$ cat src/rtl/serial_packet_tx.sv
// Serial frame transmitter: shifts out start bit, port, length and N payload bits
// on a single wire, one bit per clkEn tick.
module serial_packet_tx #(
  parameter int unsigned PORT_W = 2,
  parameter int unsigned LEN_W  = 4,
  parameter int unsigned DATA_W = 15
) (
  input  logic              clk,
  input  logic              rst,
  input  logic              clkEn,
  input  logic              start,
  input  logic [PORT_W-1:0] portIn,
  input  logic [LEN_W-1:0]  lenIn,
  input  logic [DATA_W-1:0] dataIn,
  output logic              serOut,
  output logic              dataValid,
  output logic              busy,
  output logic              ready,
  output logic              done
);

  localparam int unsigned MAX_W   = (PORT_W > LEN_W) ? ((PORT_W > DATA_W) ? PORT_W : DATA_W)
                                                     : ((LEN_W > DATA_W) ? LEN_W : DATA_W);
  localparam int unsigned CNT_MAX = MAX_W - 1;
  localparam int unsigned CNT_W   = (CNT_MAX > 0) ? $clog2(CNT_MAX + 1) : 1;

  typedef enum logic [2:0] {IDLE, START, PORT, LEN, DATA} state_t;

  state_t              state, state_d;
  logic [PORT_W-1:0]   port_q, port_d;
  logic [LEN_W-1:0]    len_q, len_d;
  logic [LEN_W-1:0]    n_q, n_d;
  logic [DATA_W-1:0]   data_q, data_d;
  logic [CNT_W-1:0]    cnt, cnt_d;
  logic                ser_d, dv_d, busy_d, ready_d, done_d;
  logic [LEN_W-1:0]    len_clamp_c;
  logic [DATA_W-1:0]   data_align_c;

  // Payload is pre-aligned so bit N-1 sits at the MSB and shifts out first
  assign len_clamp_c  = (32'(lenIn) > DATA_W) ? LEN_W'(DATA_W) : lenIn;
  assign data_align_c = dataIn << (DATA_W - 32'(len_clamp_c));

  always_ff @(posedge clk) begin
    if (rst) begin
      state     <= IDLE;
      port_q    <= '0;
      len_q     <= '0;
      n_q       <= '0;
      data_q    <= '0;
      cnt       <= '0;
      serOut    <= 1'b1;
      dataValid <= 1'b0;
      busy      <= 1'b0;
      ready     <= 1'b1;
      done      <= 1'b0;
    end else if (clkEn) begin
      state     <= state_d;
      port_q    <= port_d;
      len_q     <= len_d;
      n_q       <= n_d;
      data_q    <= data_d;
      cnt       <= cnt_d;
      serOut    <= ser_d;
      dataValid <= dv_d;
      busy      <= busy_d;
      ready     <= ready_d;
      done      <= done_d;
    end else begin
      // done is a single-clk pulse even when the strobe is sparse
      done      <= 1'b0;
    end
  end

  always_comb begin
    state_d = state;
    port_d  = port_q;
    len_d   = len_q;
    n_d     = n_q;
    data_d  = data_q;
    cnt_d   = cnt;
    ser_d   = serOut;
    dv_d    = dataValid;
    busy_d  = busy;
    ready_d = ready;
    done_d  = 1'b0;

    unique case (state)
      IDLE: begin
        ser_d = 1'b1;
        if (start) begin
          port_d  = portIn;
          len_d   = len_clamp_c;
          n_d     = len_clamp_c;
          data_d  = data_align_c;
          ser_d   = 1'b0;
          busy_d  = 1'b1;
          ready_d = 1'b0;
          state_d = START;
        end
      end
      START: begin
        ser_d   = port_q[PORT_W-1];
        port_d  = port_q << 1;
        cnt_d   = CNT_W'(PORT_W - 1);
        state_d = PORT;
      end
      PORT: begin
        if (cnt == '0) begin
          ser_d   = len_q[LEN_W-1];
          len_d   = len_q << 1;
          cnt_d   = CNT_W'(LEN_W - 1);
          state_d = LEN;
        end else begin
          ser_d  = port_q[PORT_W-1];
          port_d = port_q << 1;
          cnt_d  = cnt - CNT_W'(1);
        end
      end
      LEN: begin
        if (cnt != '0) begin
          ser_d = len_q[LEN_W-1];
          len_d = len_q << 1;
          cnt_d = cnt - CNT_W'(1);
        end else if (n_q != '0) begin
          ser_d   = data_q[DATA_W-1];
          data_d  = data_q << 1;
          dv_d    = 1'b1;
          cnt_d   = CNT_W'(n_q) - CNT_W'(1);
          state_d = DATA;
        end else begin
          ser_d   = 1'b1;
          dv_d    = 1'b0;
          busy_d  = 1'b0;
          ready_d = 1'b1;
          done_d  = 1'b1;
          state_d = IDLE;
        end
      end
      DATA: begin
        if (cnt != '0) begin
          ser_d  = data_q[DATA_W-1];
          data_d = data_q << 1;
          cnt_d  = cnt - CNT_W'(1);
        end else begin
          ser_d   = 1'b1;
          dv_d    = 1'b0;
          busy_d  = 1'b0;
          ready_d = 1'b1;
          done_d  = 1'b1;
          state_d = IDLE;
        end
      end
      default: begin
        state_d = IDLE;
      end
    endcase
  end

endmodule

$ cat config.mk
export PLATFORM = ihp-sg13g2
export DESIGN_NAME = serial_packet_tx
export DESIGN_NICKNAME = d
export VERILOG_FILES = /design/src/rtl/serial_packet_tx.sv
export SDC_FILE = /design/constraint.sdc
export NUM_CORES = 1
export LEC_CHECK = 0
export BUFFER_PORTS_ARGS = -buffer_cell sg13g2_buf_2
export CORE_MARGIN = 30
export CORE_UTILIZATION = 40
export DETAILED_ROUTE_END_ITERATION = 16
export MAX_ROUTING_LAYER = Metal4
export PLACE_DENSITY = 0.68
export SYNTH_ARGS = -nofsm -noshare
export SYNTH_HDL_FRONTEND = slang
export SYNTH_SLANG_ARGS = --single-unit
$ cat constraint.sdc
create_clock -name clk -period 1.3 [get_ports clk]
set_input_delay 0.065 -clock clk [delete_from_list [all_inputs] [get_ports clk]]
set_output_delay 0.065 -clock clk [all_outputs]
set_load 0.03 [all_outputs]
Word-level counts from Yosys, hierarchy flattened
Index checks and enable logic that the tools add are counted.
Operators by class
  add/subtract/negate cells: 3
  multiply operators: 0
  div/mod/pow operators: 0
  magnitude comparators: 0
  equal/unequal tests: 14
  shifts and indexed selects: 1
  muxes and demuxes: 46
  bitwise gates (word level): 1
  reductions and logical operators: 20
Operators with widths (count)
  $mux 15: 4
  $pmux 15 s3: 1
  $shl 15x32->15: 1
  $mux 4: 7
  $mux 1: 18
  $ne 2x2->1 const B: 9
  $pmux 4 s4: 1
  $mux 3: 5
  $pmux 3 s5: 1
  $pmux 4 s3: 1
  $reduce_and 4->1: 3
  $reduce_and 6->1: 2
  $reduce_bool 4->1: 3
  $reduce_and 5->1: 2
  $reduce_bool 3->1: 3
  $sub 4x1->4 const B: 2
  $eq 3x2->1 const B: 2
  $pmux 1 s3: 2
  $pmux 2 s3: 1
  $pmux 1 s5: 1
  $reduce_bool 5->1: 1
  $sub 4x4->5 const A: 1
  $logic_not 4->1: 1
  $mux 2: 2
  other kinds (10): 11
Storage, ports and cells
  register bits after elaboration: 37
  bits in latches: 0
  RAM bits: 0
  memory bits (read-only): 0
  input port bits: 25
  output and inout bits: 5
  memories: 0

Longest topological paths before layout
Gate-level depths: netlist (run 1).
  word-level depth: 4
  gate-level depth with buffers: 9
  gate-level depth less buffers: 5

Least setup slack after synthesis (run 1)
Ideal clock, no wire load.
  path kind: flip-flop to flip-flop
  start point: register cnt[0]
  end point: register len_q[0]
  setup time: 122 ps
  data arrival time: 1019 ps
  required time: 1178 ps
  path slack: 159 ps
  cell stages (with the launch flop): 7
  period minus slack after synthesis: 1141 ps
  cells stage by stage: dfrbpq_1 > or4_1 > buf_2 > xnor2_1 > a22oi_1 > nor2_1 > mux2_1
On the way
  word-level cells in the longest chain between the ends: 3
RTL lines
  from (decl): line 34  | logic [CNT_W-1:0] cnt, cnt_d;
  from (signal assigned): line 62  | cnt <= cnt_d;
  $reduce_bool 4->1 or $logic_not 4->1 (tied branches): line 120, 108
  $ne 2x2->1 (no source line)
  $reduce_and 5->1 (no source line) (*)
  to (signal assigned): line 59  | len_q <= len_d;
  to (decl): line 31  | logic [LEN_W-1:0] len_q, len_d;
Every way passes the cells marked *; elsewhere a longest branch is shown, timed or not.
A chain may end at the register's enable or synchronous reset.

Final worst setup path (run 1)
  start point: register cnt[0]
  end point: register data_q[10]
On the way
  word-level cells in the longest chain between the ends: 3
RTL lines
  $reduce_bool 4->1 (*): line 120, 140
  $ne 2x2->1 (no source line)
  $reduce_and 6->1 (no source line) (*)
  to (signal assigned): line 61  | data_q <= data_d;
  to (decl): line 33  | logic [DATA_W-1:0] data_q, data_d;
Marks and branches as above.

==> out/results.tsv, run 1 <==
stage	metric	value	unit
outcome	outcome	complete, no violations	
worst_setup_path	cp_num_buf_inv	1	
routing	routed_via_density	6.16	
synth	synth_top_area_frac	0.360	
clocking	cts_buffers	9	
sta	worst_pin_slew	0.252	ns
worst_setup_path	crit_chain	nor4_2, a21o_1, and4_2, buf_8, o21ai_1, a21oi_1	
clocking	clk_pin_slew	0.04	ns
sta	relSlewSlack	0.900	
placed_design	gp_congestion	0.656	
synth	post_synth_main_area_contributors	dfrbpq_1 (36%), mux4_1 (9.1%), a21oi_1 (6.5%), mux2_1 (6.1%), o21ai_1 (4.7%)	
sta	setup-violations-final	0	
layout	syn2layout_area_growth	18.0	%
clocking	htree_levels	3	
layout	multi_input_area	2890	sq um
global_routing	grt_max_degree	9	
worst_setup_path	crit_family	simple AND/OR/NAND/NOR gates	
worst_hold_path	min_path_cells	4	
synth	seq_area_frac_synth	0.360	
sta	max_freq	806	MHz
layout	instances_no_fill	424	
global_routing	grt_overflow	0	
clocking	clock_path_buffers	2	
synth	synth.most_common_cell	dfrbpq_1	
pwr	clkPwrFrac	0.202	
global_routing	grt_pass1_vias	2692	
synth	synth_ff_type	dfrbpq_1	
pwr	power	2620	uW
pwr	irDropWorstVdd	5700	uV
routing	drtAntennaViolNets	0	
pwr	combinationalPowerShare	0.171	
sta	finalCriticalPeriod	1.24	ns
sta	finalHoldViolations	0	
pwr	leakage	0.421	uW
routing	drc_errors	0	
worst_setup_path	startpoint_type	register	
pwr	p_switching	530	uW
synth	synth_top_area_cell	dfrbpq_1	
synth	ys_warn_count	1	
worst_setup_path	cp.required	1.40	ns
layout	fillers	739	
synth	syn_area	5030	sq um
worst_setup_path	crit_arrival	1.34	ns
layout	final_nets	448	
routing	route.vias.total	2612	
synth	synthCells	315	
layout	fin_util	0.485	
layout	diodes	0	
clocking	clk_latency	0.23	ns
worst_setup_path	critical_path_cell_count	6	
synth	yosys-top-cells-count	dfrbpq_1 (37), a21oi_1 (36), o21ai_1 (26)	
clocking	postCtsHoldBufs	0	
routing	drt-initial-drc-count	116	
worst_setup_path	crit_fanout	8	
sta	rsz0062_at_grt	yes	
worst_setup_path	slowest_delay	0.26	ns
worst_setup_path	end_kind	register	
pwr	p_sw_frac	0.202	
pwr	p_seq_frac	0.627	
pwr	power_density	441	nW/um^2
worst_setup_path	reg2reg_depth	6	
worst_setup_path	crit_type	register to register	
routing	drt_pre_antenna_iters	4	
die	rows	29	
sta	final.setup_skew	0.00753	ns
die	die_w	172	microns
sta	fin_setup_tns	0	ns
global_routing	grt_usage	0.0656	
layout	register_area	1820	sq um
flow_run	cap_viol_max_count	0	
worst_setup_path	crit_path_top_delay_cell	and4_2	
sta	fin_crit_sh	0.954	
global_routing	grt_pass1_wl	16200	microns
synth	synth.avg_cell_area	16.0	sq um
clocking	cts-root-buf	buf_4	
placed_design	placed_cells	403	
die	die_h	172	microns
routing	wl	10200	microns
routing	wl_per_cell	24.0	microns
die	num_io_pins	30	
layout	drive_above_1_share	0.170	
sta	drv_fanout	0	
sta	drv_slew	0	
placed_design	portBuffers	29	
die	coreArea	12300	sq um
synth	synth_cell_types	35	
placed_design	hpwl	8160	microns
die	start_util	0.411	
global_routing	antenna_found_initial	0	
clocking	cts_tree	done	
worst_hold_path	holdCritPathClass	input port to register	
clocking	numClockSinks	37	
die	taps	0	
die	dieArea	29700	sq um
pwr	p_int	2090	uW
synth	synth_seq_cells	37	
## metrics by stage
step	setup WS [ns]	cell area, sq um	hold slack [ns]
global route	-0.0127	5940	0.0697
detailed placement	-0.00404	5660	0.296
floorplan	0.159	5300	0.238
global placement	0.0217	5660	0.279
CTS	0.00382	5820	0.0721
finish	0.0599	5940	0.0897
## layout make-up
cell class / instances / share of cell area
multi-input combinational: 243 / 0.486
sequential: 37 / 0.307
timing repair buffer: 87 / 0.130
tie: 37 / 0.0452
clock buffer: 9 / 0.0220
inverter: 8 / 0.00733
clock inverter: 3 / 0.00275
## power by group through the flow
| stage | clock network [uW] | registers (uW) | logic, uW |
|---|---|---|---|
| after floorplan | 0 | 1660 | 311 |
| after global placement | 0 | 1660 | 420 |
| after detailed placement | 0 | 1660 | 424 |
| after CTS | 554 | 1640 | 427 |
| after global routing | 591 | 1650 | 486 |
| final | 531 | 1640 | 448 |
## worst paths after layout
path | start | to | slack [ns]
hold reg to reg | busy | busy | 0.31
setup / recovery | cnt[0] | data_q[10] | 0.06
hold / removal | portIn[0] | port_q[0] | 0.09
setup reg to reg | cnt[0] | data_q[10] | 0.06
## state kept, by name, summed over array words and instances, names as in the netlist
signal / count
data_q: 15
cnt: 4
len_q: 4
n_q: 4
state: 3
port_q: 2
busy: 1
dataValid: 1
done: 1
ready: 1
serOut: 1
## worst register-to-register path: cells and delay by family, from the launching register on
kind | cells | stage delay (ns)
AND/OR/NAND/NOR | 2 | 0.49
AO/OA/AOI/OAI | 3 | 0.31
flip-flops | 1 | 0.19
buffers and inverters | 1 | 0.12
## routing by layer
| metal | up-vias | wire, microns | track usage |
|---|---|---|---|
| Metal5 | - | 0 | - |
| Metal1 | 1377 | - | - |
| Metal4 | 0 | 185 | 0 |
| Metal2 | 1186 | 5310 | 0.113 |
| Metal3 | 49 | 4680 | 0.0799 |
## cells by family after synthesis
group           synth area share
compound gates             0.193
flops                      0.360
mux                        0.152
buf+inv                   0.0670
xor+xnor                 0.00577
other cells              0.00144
simple gates               0.221
## timing repair
| item | CTS | global route |
|---|---|---|
| gates resized for setup | 2 | 17 |
| endpoints found under the setup margin | 4 | 27 |
| setup buffers | 0 | 9 |
| pin swaps | 0 | 7 |
## layout by cell type, fill, tap and decap left out
cell type   n
buf_2      42
buf_1      40
tiehi      37
a21oi_1    35
dfrbpq_1   32
o21ai_1    26
nand2_1    23
nor2_1     19
mux2_1     17
mux4_1     12
a221oi_1   12
inv_1      11
nor3_1     11
a22oi_1    11
buf_4      11
nor2b_1     9
nand3_1     9
a21o_1      9
nand2b_1    9
and2_1      8
and3_1      6
dfrbpq_2    5
nand4_1     4
or2_1       3
nand3b_1    3
nor3_2      3
buf_8       3
nor4_2      2
or4_1       2
nor2_2      2
or3_1       2
nor2b_2     1
and4_2      1
a21oi_2     1
xnor2_1     1
and3_2      1
xor2_1      1
(Power assumes the default switching activity.)
==> run 2: changes to the inputs <==
ABC_AREA = 1   (was unset)
BUFFER_PORTS_ARGS = -buffer_cell sg13g2_buf_4   (was -buffer_cell sg13g2_buf_2)
==> run 2 against run 1 <==
Compared with the run above: non-clock buffer count fell by 21; sequential cell count did not move; worst setup slack got worse by 0.0021 ns; clock power rose by 0.8%; final area rose by 2.4%; via count rose by 8.7%; register-to-register slack barely moved; critical path type unchanged.
==> out/results.tsv, run 2 <==
stage	metric	value	unit
pwr	leakage	0.404	uW
routing	wl	10500	microns
sta	max_freq	805	MHz
routing	drc_errors	0	
clocking	htree_levels	3	
sta	fin_crit_sh	0.956	
outcome	outcome	complete, no violations	
die	taps	0	
layout	instances_no_fill	528	
synth	synth_top_area_cell	dfrbpq_1	
sta	worst_pin_slew	0.284	ns
synth	seq_area_frac_synth	0.356	
layout	top_register	data_q	
worst_setup_path	crit_fanout	8	
global_routing	grt_overflow	0	
layout	syn2layout_area_growth	19.3	%
sta	finalCriticalPeriod	1.24	ns
routing	drtAntennaViolNets	0	
die	dieArea	29900	sq um
clocking	cts-root-buf	buf_4	
worst_setup_path	crit_type	register to register	
layout	largest_register_ffs	15	
die	num_io_pins	30	
clocking	cts_tree	done	
die	rows	29	
synth	synth.most_common_cell	nand2_1	
placed_design	place_area	5820	sq um
synth	synthCells	429	
worst_setup_path	startpoint_type	register	
clocking	clk_pin_slew	0.04	ns
global_routing	grt_pass1_vias	2827	
clocking	cts_buffers	9	
global_routing	grt_max_degree	9	
pwr	irDropWorstVdd	11100	uV
routing	wl_per_cell	19.9	microns
flow_run	cap_viol_max_count	0	
layout	drive_above_1_share	0.155	
routing	drt-initial-drc-count	158	
layout	diodes	0	
synth	synth_top_area_frac	0.356	
die	start_util	0.414	
layout	final_common_cell	nand2_1	
placed_design	hpwl	8510	microns
synth	synth_ff_type	dfrbpq_1	
synth	syn_area	5100	sq um
layout	final_nets	552	
die	coreArea	12300	sq um
synth	synth_seq_cells	37	
placed_design	gp_congestion	0.617	
synth	yosys-top-cells-count	nand2_1 (120), nor2_1 (61), a21oi_1 (39)	
synth	post_synth_main_area_contributors	dfrbpq_1 (36%), nand2_1 (17%), nor2_1 (8.7%), a21oi_1 (6.9%), nand3_1 (6.1%)	
global_routing	grt_usage	0.0662	
layout	most-common-layout-cells	nand2_1 (117), nor2_1 (59), buf_4 (42)	
worst_setup_path	crit_arrival	1.35	ns
sta	worst_slack	0.0578	ns
sta	rsz0062_at_grt	yes	
global_routing	grt_pass1_wl	17100	microns
sta	finalHoldViolations	0	
routing	route.vias.total	2840	
sta	drv_fanout	0	
placed_design	pre_cts_slack	0.0361	ns
worst_setup_path	end_kind	register	
routing	routed_via_density	5.38	
routing	drt_pre_antenna_iters	4	
worst_hold_path	holdCritPathClass	input port to register	
global_routing	antenna_found_initial	0	
synth	synth.avg_cell_area	11.9	sq um
clocking	numClockSinks	37	
die	die_w	173	microns
placed_design	portBuffers	29	
layout	fillers	806	
sta	drv_slew	0	
pwr	power_density	485	nW/um^2
die	die_h	173	microns
worst_setup_path	cp.required	1.41	ns
clocking	clock_path_buffers	2	
layout	design_area	6080	sq um
synth	synth_cell_types	28	
sta	final.setup_skew	0.00673	ns
sta	setup-violations-final	0	
sta	relSlewSlack	0.887	
placed_design	placed_cells	507	
clocking	clk_latency	0.23	ns
synth	ys_warn_count	1	
==> run 2: path summary, 6_finish.rpt <==
path	from	end	slack, ns	cells past startpoint
hold reg to reg	len_q[2]	len_q[2]	0.30	2
setup reg to reg	state[2]	len_q[0]	0.06	7
hold / removal	lenIn[3]	n_q[3]	0.02	3
setup / recovery	state[2]	len_q[0]	0.06	7
==> run 2: what timing repair did <==
action | CTS | global route
setup endpoints to repair | 0 | 27
hold endpoints to repair | 5 | 0
setup buffers | 0 | 8
hold buffers | 1 | 0
resized for setup | 0 | 11
==> run 2: worst max-delay path, stage by stage, from the launching register on <==
cell and delay (ns):
dfrbpq_2 0.23, buf_2 0.10, nor2_1 0.10, nand2_1 0.12, buf_1 0.11, nor3_2 0.23, nand2_1 0.14, a21oi_1 0.09
==> run 2: through the flow <==
stage	utilization	setup TNS, ns	power [uW]	hold slack [ns]
after floorplan	-	0	2220	0.164
after global placement	0.473	0	2390	0.234
final	0.494	0	2950	0.0249
after CTS	0.486	0	2960	0.0136
after global routing	0.494	-0.105	3110	0.00585
after detailed placement	0.473	0	2410	0.236
==> run 2: layer usage <==
metal / wire, microns / part of all wire / up-vias / GRT usage
Metal1: - / - / 1558 / -
Metal2: 5950 / 0.57 / 1198 / 0.126
Metal3: 4240 / 0.40 / 84 / 0.0709
Metal4: 330 / 0.031 / 0 / 0.000727
Metal5: 0 / 0 / - / -
==> run 2: where the power goes <==
part           switching [uW]  internal (uW)
clock                     274            260
sequential               46.9           1690
combinational             410            269
total                     731           2220
==> run 2: layout make-up <==
| class | count | area [sq um] | share of cell area |
|---|---|---|---|
| Multi-Input combinational cell | 338 | 2870 | 0.472 |
| Sequential cell | 37 | 1820 | 0.299 |
| Timing Repair Buffer | 66 | 749 | 0.123 |
| Tie cell | 37 | 269 | 0.0442 |
| Inverter | 38 | 227 | 0.0373 |
| Clock buffer | 9 | 131 | 0.0215 |
| Clock inverter | 3 | 16.3 | 0.00269 |
==> run 2: logic make-up (layout without fill, tap and decap cells) <==
logic type / after synthesis / in the layout / share of synthesized area
AO/OA/AOI/OAI: 67 / 67 / 0.123
XOR/XNOR: 4 / 4 / 0.0114
buffers and inverters: 53 / 116 / 0.0843
flip-flops: 37 / 37 / 0.356
other: 1 / 37 / 0.00142
AND/OR/NAND/NOR: 267 / 267 / 0.425
==> run 3: changes to the inputs <==
CORE_UTILIZATION = 52   (was 40)
PLACE_DENSITY = 0.82   (was 0.68)
SETUP_SLACK_MARGIN = 0.2   (was unset)
==> run 3 against run 2 <==
Compared with the run above: combinational power increased by 23%; sequential power barely moved; clock skew hardly changed; via count grew 12%; wire length increased by 10%; worst hold slack gained 0.015 ns; clock power increased by 9.3%; sequential cell count did not move; critical path depth grew 2; utilization up 19 points; sequential share of layout area is 2.4 points lower; global-route usage up 1.6 points; critical path type unchanged; critical endpoint is now done.
==> out/results.tsv, run 3 (synthesized netlist as in run 2, its figures left out) <==
stage	metric	value	unit
layout	final_common_cell	nand2_1	
global_routing	grt_pass1_wl	17800	microns
routing	drt-initial-drc-count	247	
worst_hold_path	holdCritPathClass	input port to register	
routing	drt_pre_antenna_iters	4	
layout	largest_register_ffs	15	
sta	fin_crit_sh	0.952	
worst_setup_path	crit_arrival	1.30	ns
die	coreArea	9670	sq um
placed_design	place_area	5800	sq um
routing	highest_layer	Metal4	
worst_setup_path	ff2ff_setup_slack	0.06	ns
layout	diodes	0	
layout	instances_no_fill	569	
layout	drive_above_1_share	0.253	
global_routing	grt_overflow	0	
routing	route.vias.total	3184	
sta	finalCriticalPeriod	1.24	ns
die	start_util	0.527	
worst_setup_path	crit_type	register to register	
sta	whs	0.0395	ns
layout	design_area	6620	sq um
worst_setup_path	slowest_delay	0.23	ns
routing	wl	11600	microns
outcome	outcome	complete, no violations	
die	taps	0	
routing	drtAntennaViolNets	0	
placed_design	portBuffers	29	
routing	route.metal3.wl	4150	microns
routing	routed_via_density	5.60	
global_routing	grt_usage	0.0822	
sta	drv_fanout	0	
placed_design	gp_congestion	0.597	
worst_setup_path	cp.required	1.36	ns
routing	wl_per_cell	20.4	microns
sta	setup-violations-final	0	
sta	final.setup_skew	0.00627	ns
layout	syn2layout_area_growth	29.9	%
placed_design	hpwl	8170	microns
layout	most-common-layout-cells	nand2_1 (106), buf_1 (53), nor2_1 (39), buf_4 (39), tiehi (37)	
routing	wl_metal4	1070	microns
worst_setup_path	startpoint_type	register	
clocking	clock_path_buffers	2	
clocking	clk_latency	0.23	ns
routing	drc_errors	0	
clocking	htree_levels	3	
sta	worst_pin_slew	0.192	ns
clocking	cts-root-buf	buf_4	
layout	register_area	1820	sq um
sta	drv_slew	0	
worst_setup_path	crit_top_cell	nor2_2	
global_routing	grt_max_degree	9	
pwr	leakage	0.225	uW
layout	multi_input_area	3030	sq um
pwr	power_density	476	nW/um^2
sta	relSlewSlack	0.924	
flow_run	cap_viol_max_count	0	
layout	final_nets	589	
die	dieArea	25300	sq um
pwr	irDropWorstVdd	7000	uV
placed_design	placed_cells	507	
global_routing	grt_pass1_vias	2896	
clocking	numClockSinks	37	
sta	max_freq	808	MHz
die	num_io_pins	30	
clocking	cts_tree	done	
die	die_w	159	microns
die	die_h	159	microns
layout	fillers	520	
clocking	cts_buffers	9	
sta	finalHoldViolations	0	
worst_setup_path	crit_fanout	4	
sta	rsz0062_at_grt	yes	
layout	top_register	data_q	
routing	wirelength_metal2	6380	microns
global_routing	antenna_found_initial	0	
worst_setup_path	crit_path_top_delay_cell	dfrbpq_2	
die	rows	26	
worst_setup_path	end_kind	register	
worst_setup_path	crit_chain	inv_8, nand2_2, nor2_2, nor2_2, buf_2, nor2_2, nand2_2, buf_1, nor4_1	
clocking	clk_pin_slew	0.05	ns
-- run 3: worst paths after layout --
path / start / to / cells after the start
setup / recovery: state[2] / done / 9
hold / removal: lenIn[3] / n_q[3] / 3
setup reg to reg: state[2] / done / 9
hold reg to reg: busy / busy / 2
-- run 3: worst max-delay path: cells and delay by family, from the launching register on --
kind | cells | cell delay, ns
buf+inv | 3 | 0.22
flops | 1 | 0.23
simple gates | 6 | 0.61
-- run 3: what timing repair did --
item                                   in CTS  in global routing
hold buffers                                1                  1
gates resized for setup                    36                 37
setup buffers                              27                 17
endpoints found under the hold margin       2                  1
setup endpoints to repair                  34                 33
pin swaps                                  15                 25
-- run 3: final cells by class --
class	count	share of cell area
clock buffers	13	0.0241
clock inverters	3	0.00247
inverters	38	0.0364
tie cells	37	0.0406
multi-input cells	338	0.458
repair buffers	103	0.163
flip-flops and latches	37	0.275
-- run 3: power by group --
part | switching, uW | total [uW] | internal (uW)
registers | 43.7 | 1730 | 1690
clock network | 290 | 585 | 295
logic | 490 | 835 | 345
total | 823 | 3150 | 2330
-- run 3: per-stage QoR --
stage | util | total power, uW | setup TNS [ns] | setup WS, ns
6_report | 0.685 | 3150 | 0 | 0.0625
2_1_floorplan | - | 2220 | 0 | 0.215
5_1_grt | 0.685 | 3300 | -0.0512 | -0.0137
4_1_cts | 0.654 | 3050 | 0 | 0.136
3_3_place_gp | 0.600 | 2370 | 0 | 0.0264
3_5_place_dp | 0.600 | 2380 | -0.0224 | -0.0136
-- run 3: per-layer routing --
metal,GRT usage,vias to the layer above
Metal2,0.168,1376
Metal4,0.00175,0
Metal5,-,-
Metal3,0.0784,172
Metal1,-,1636
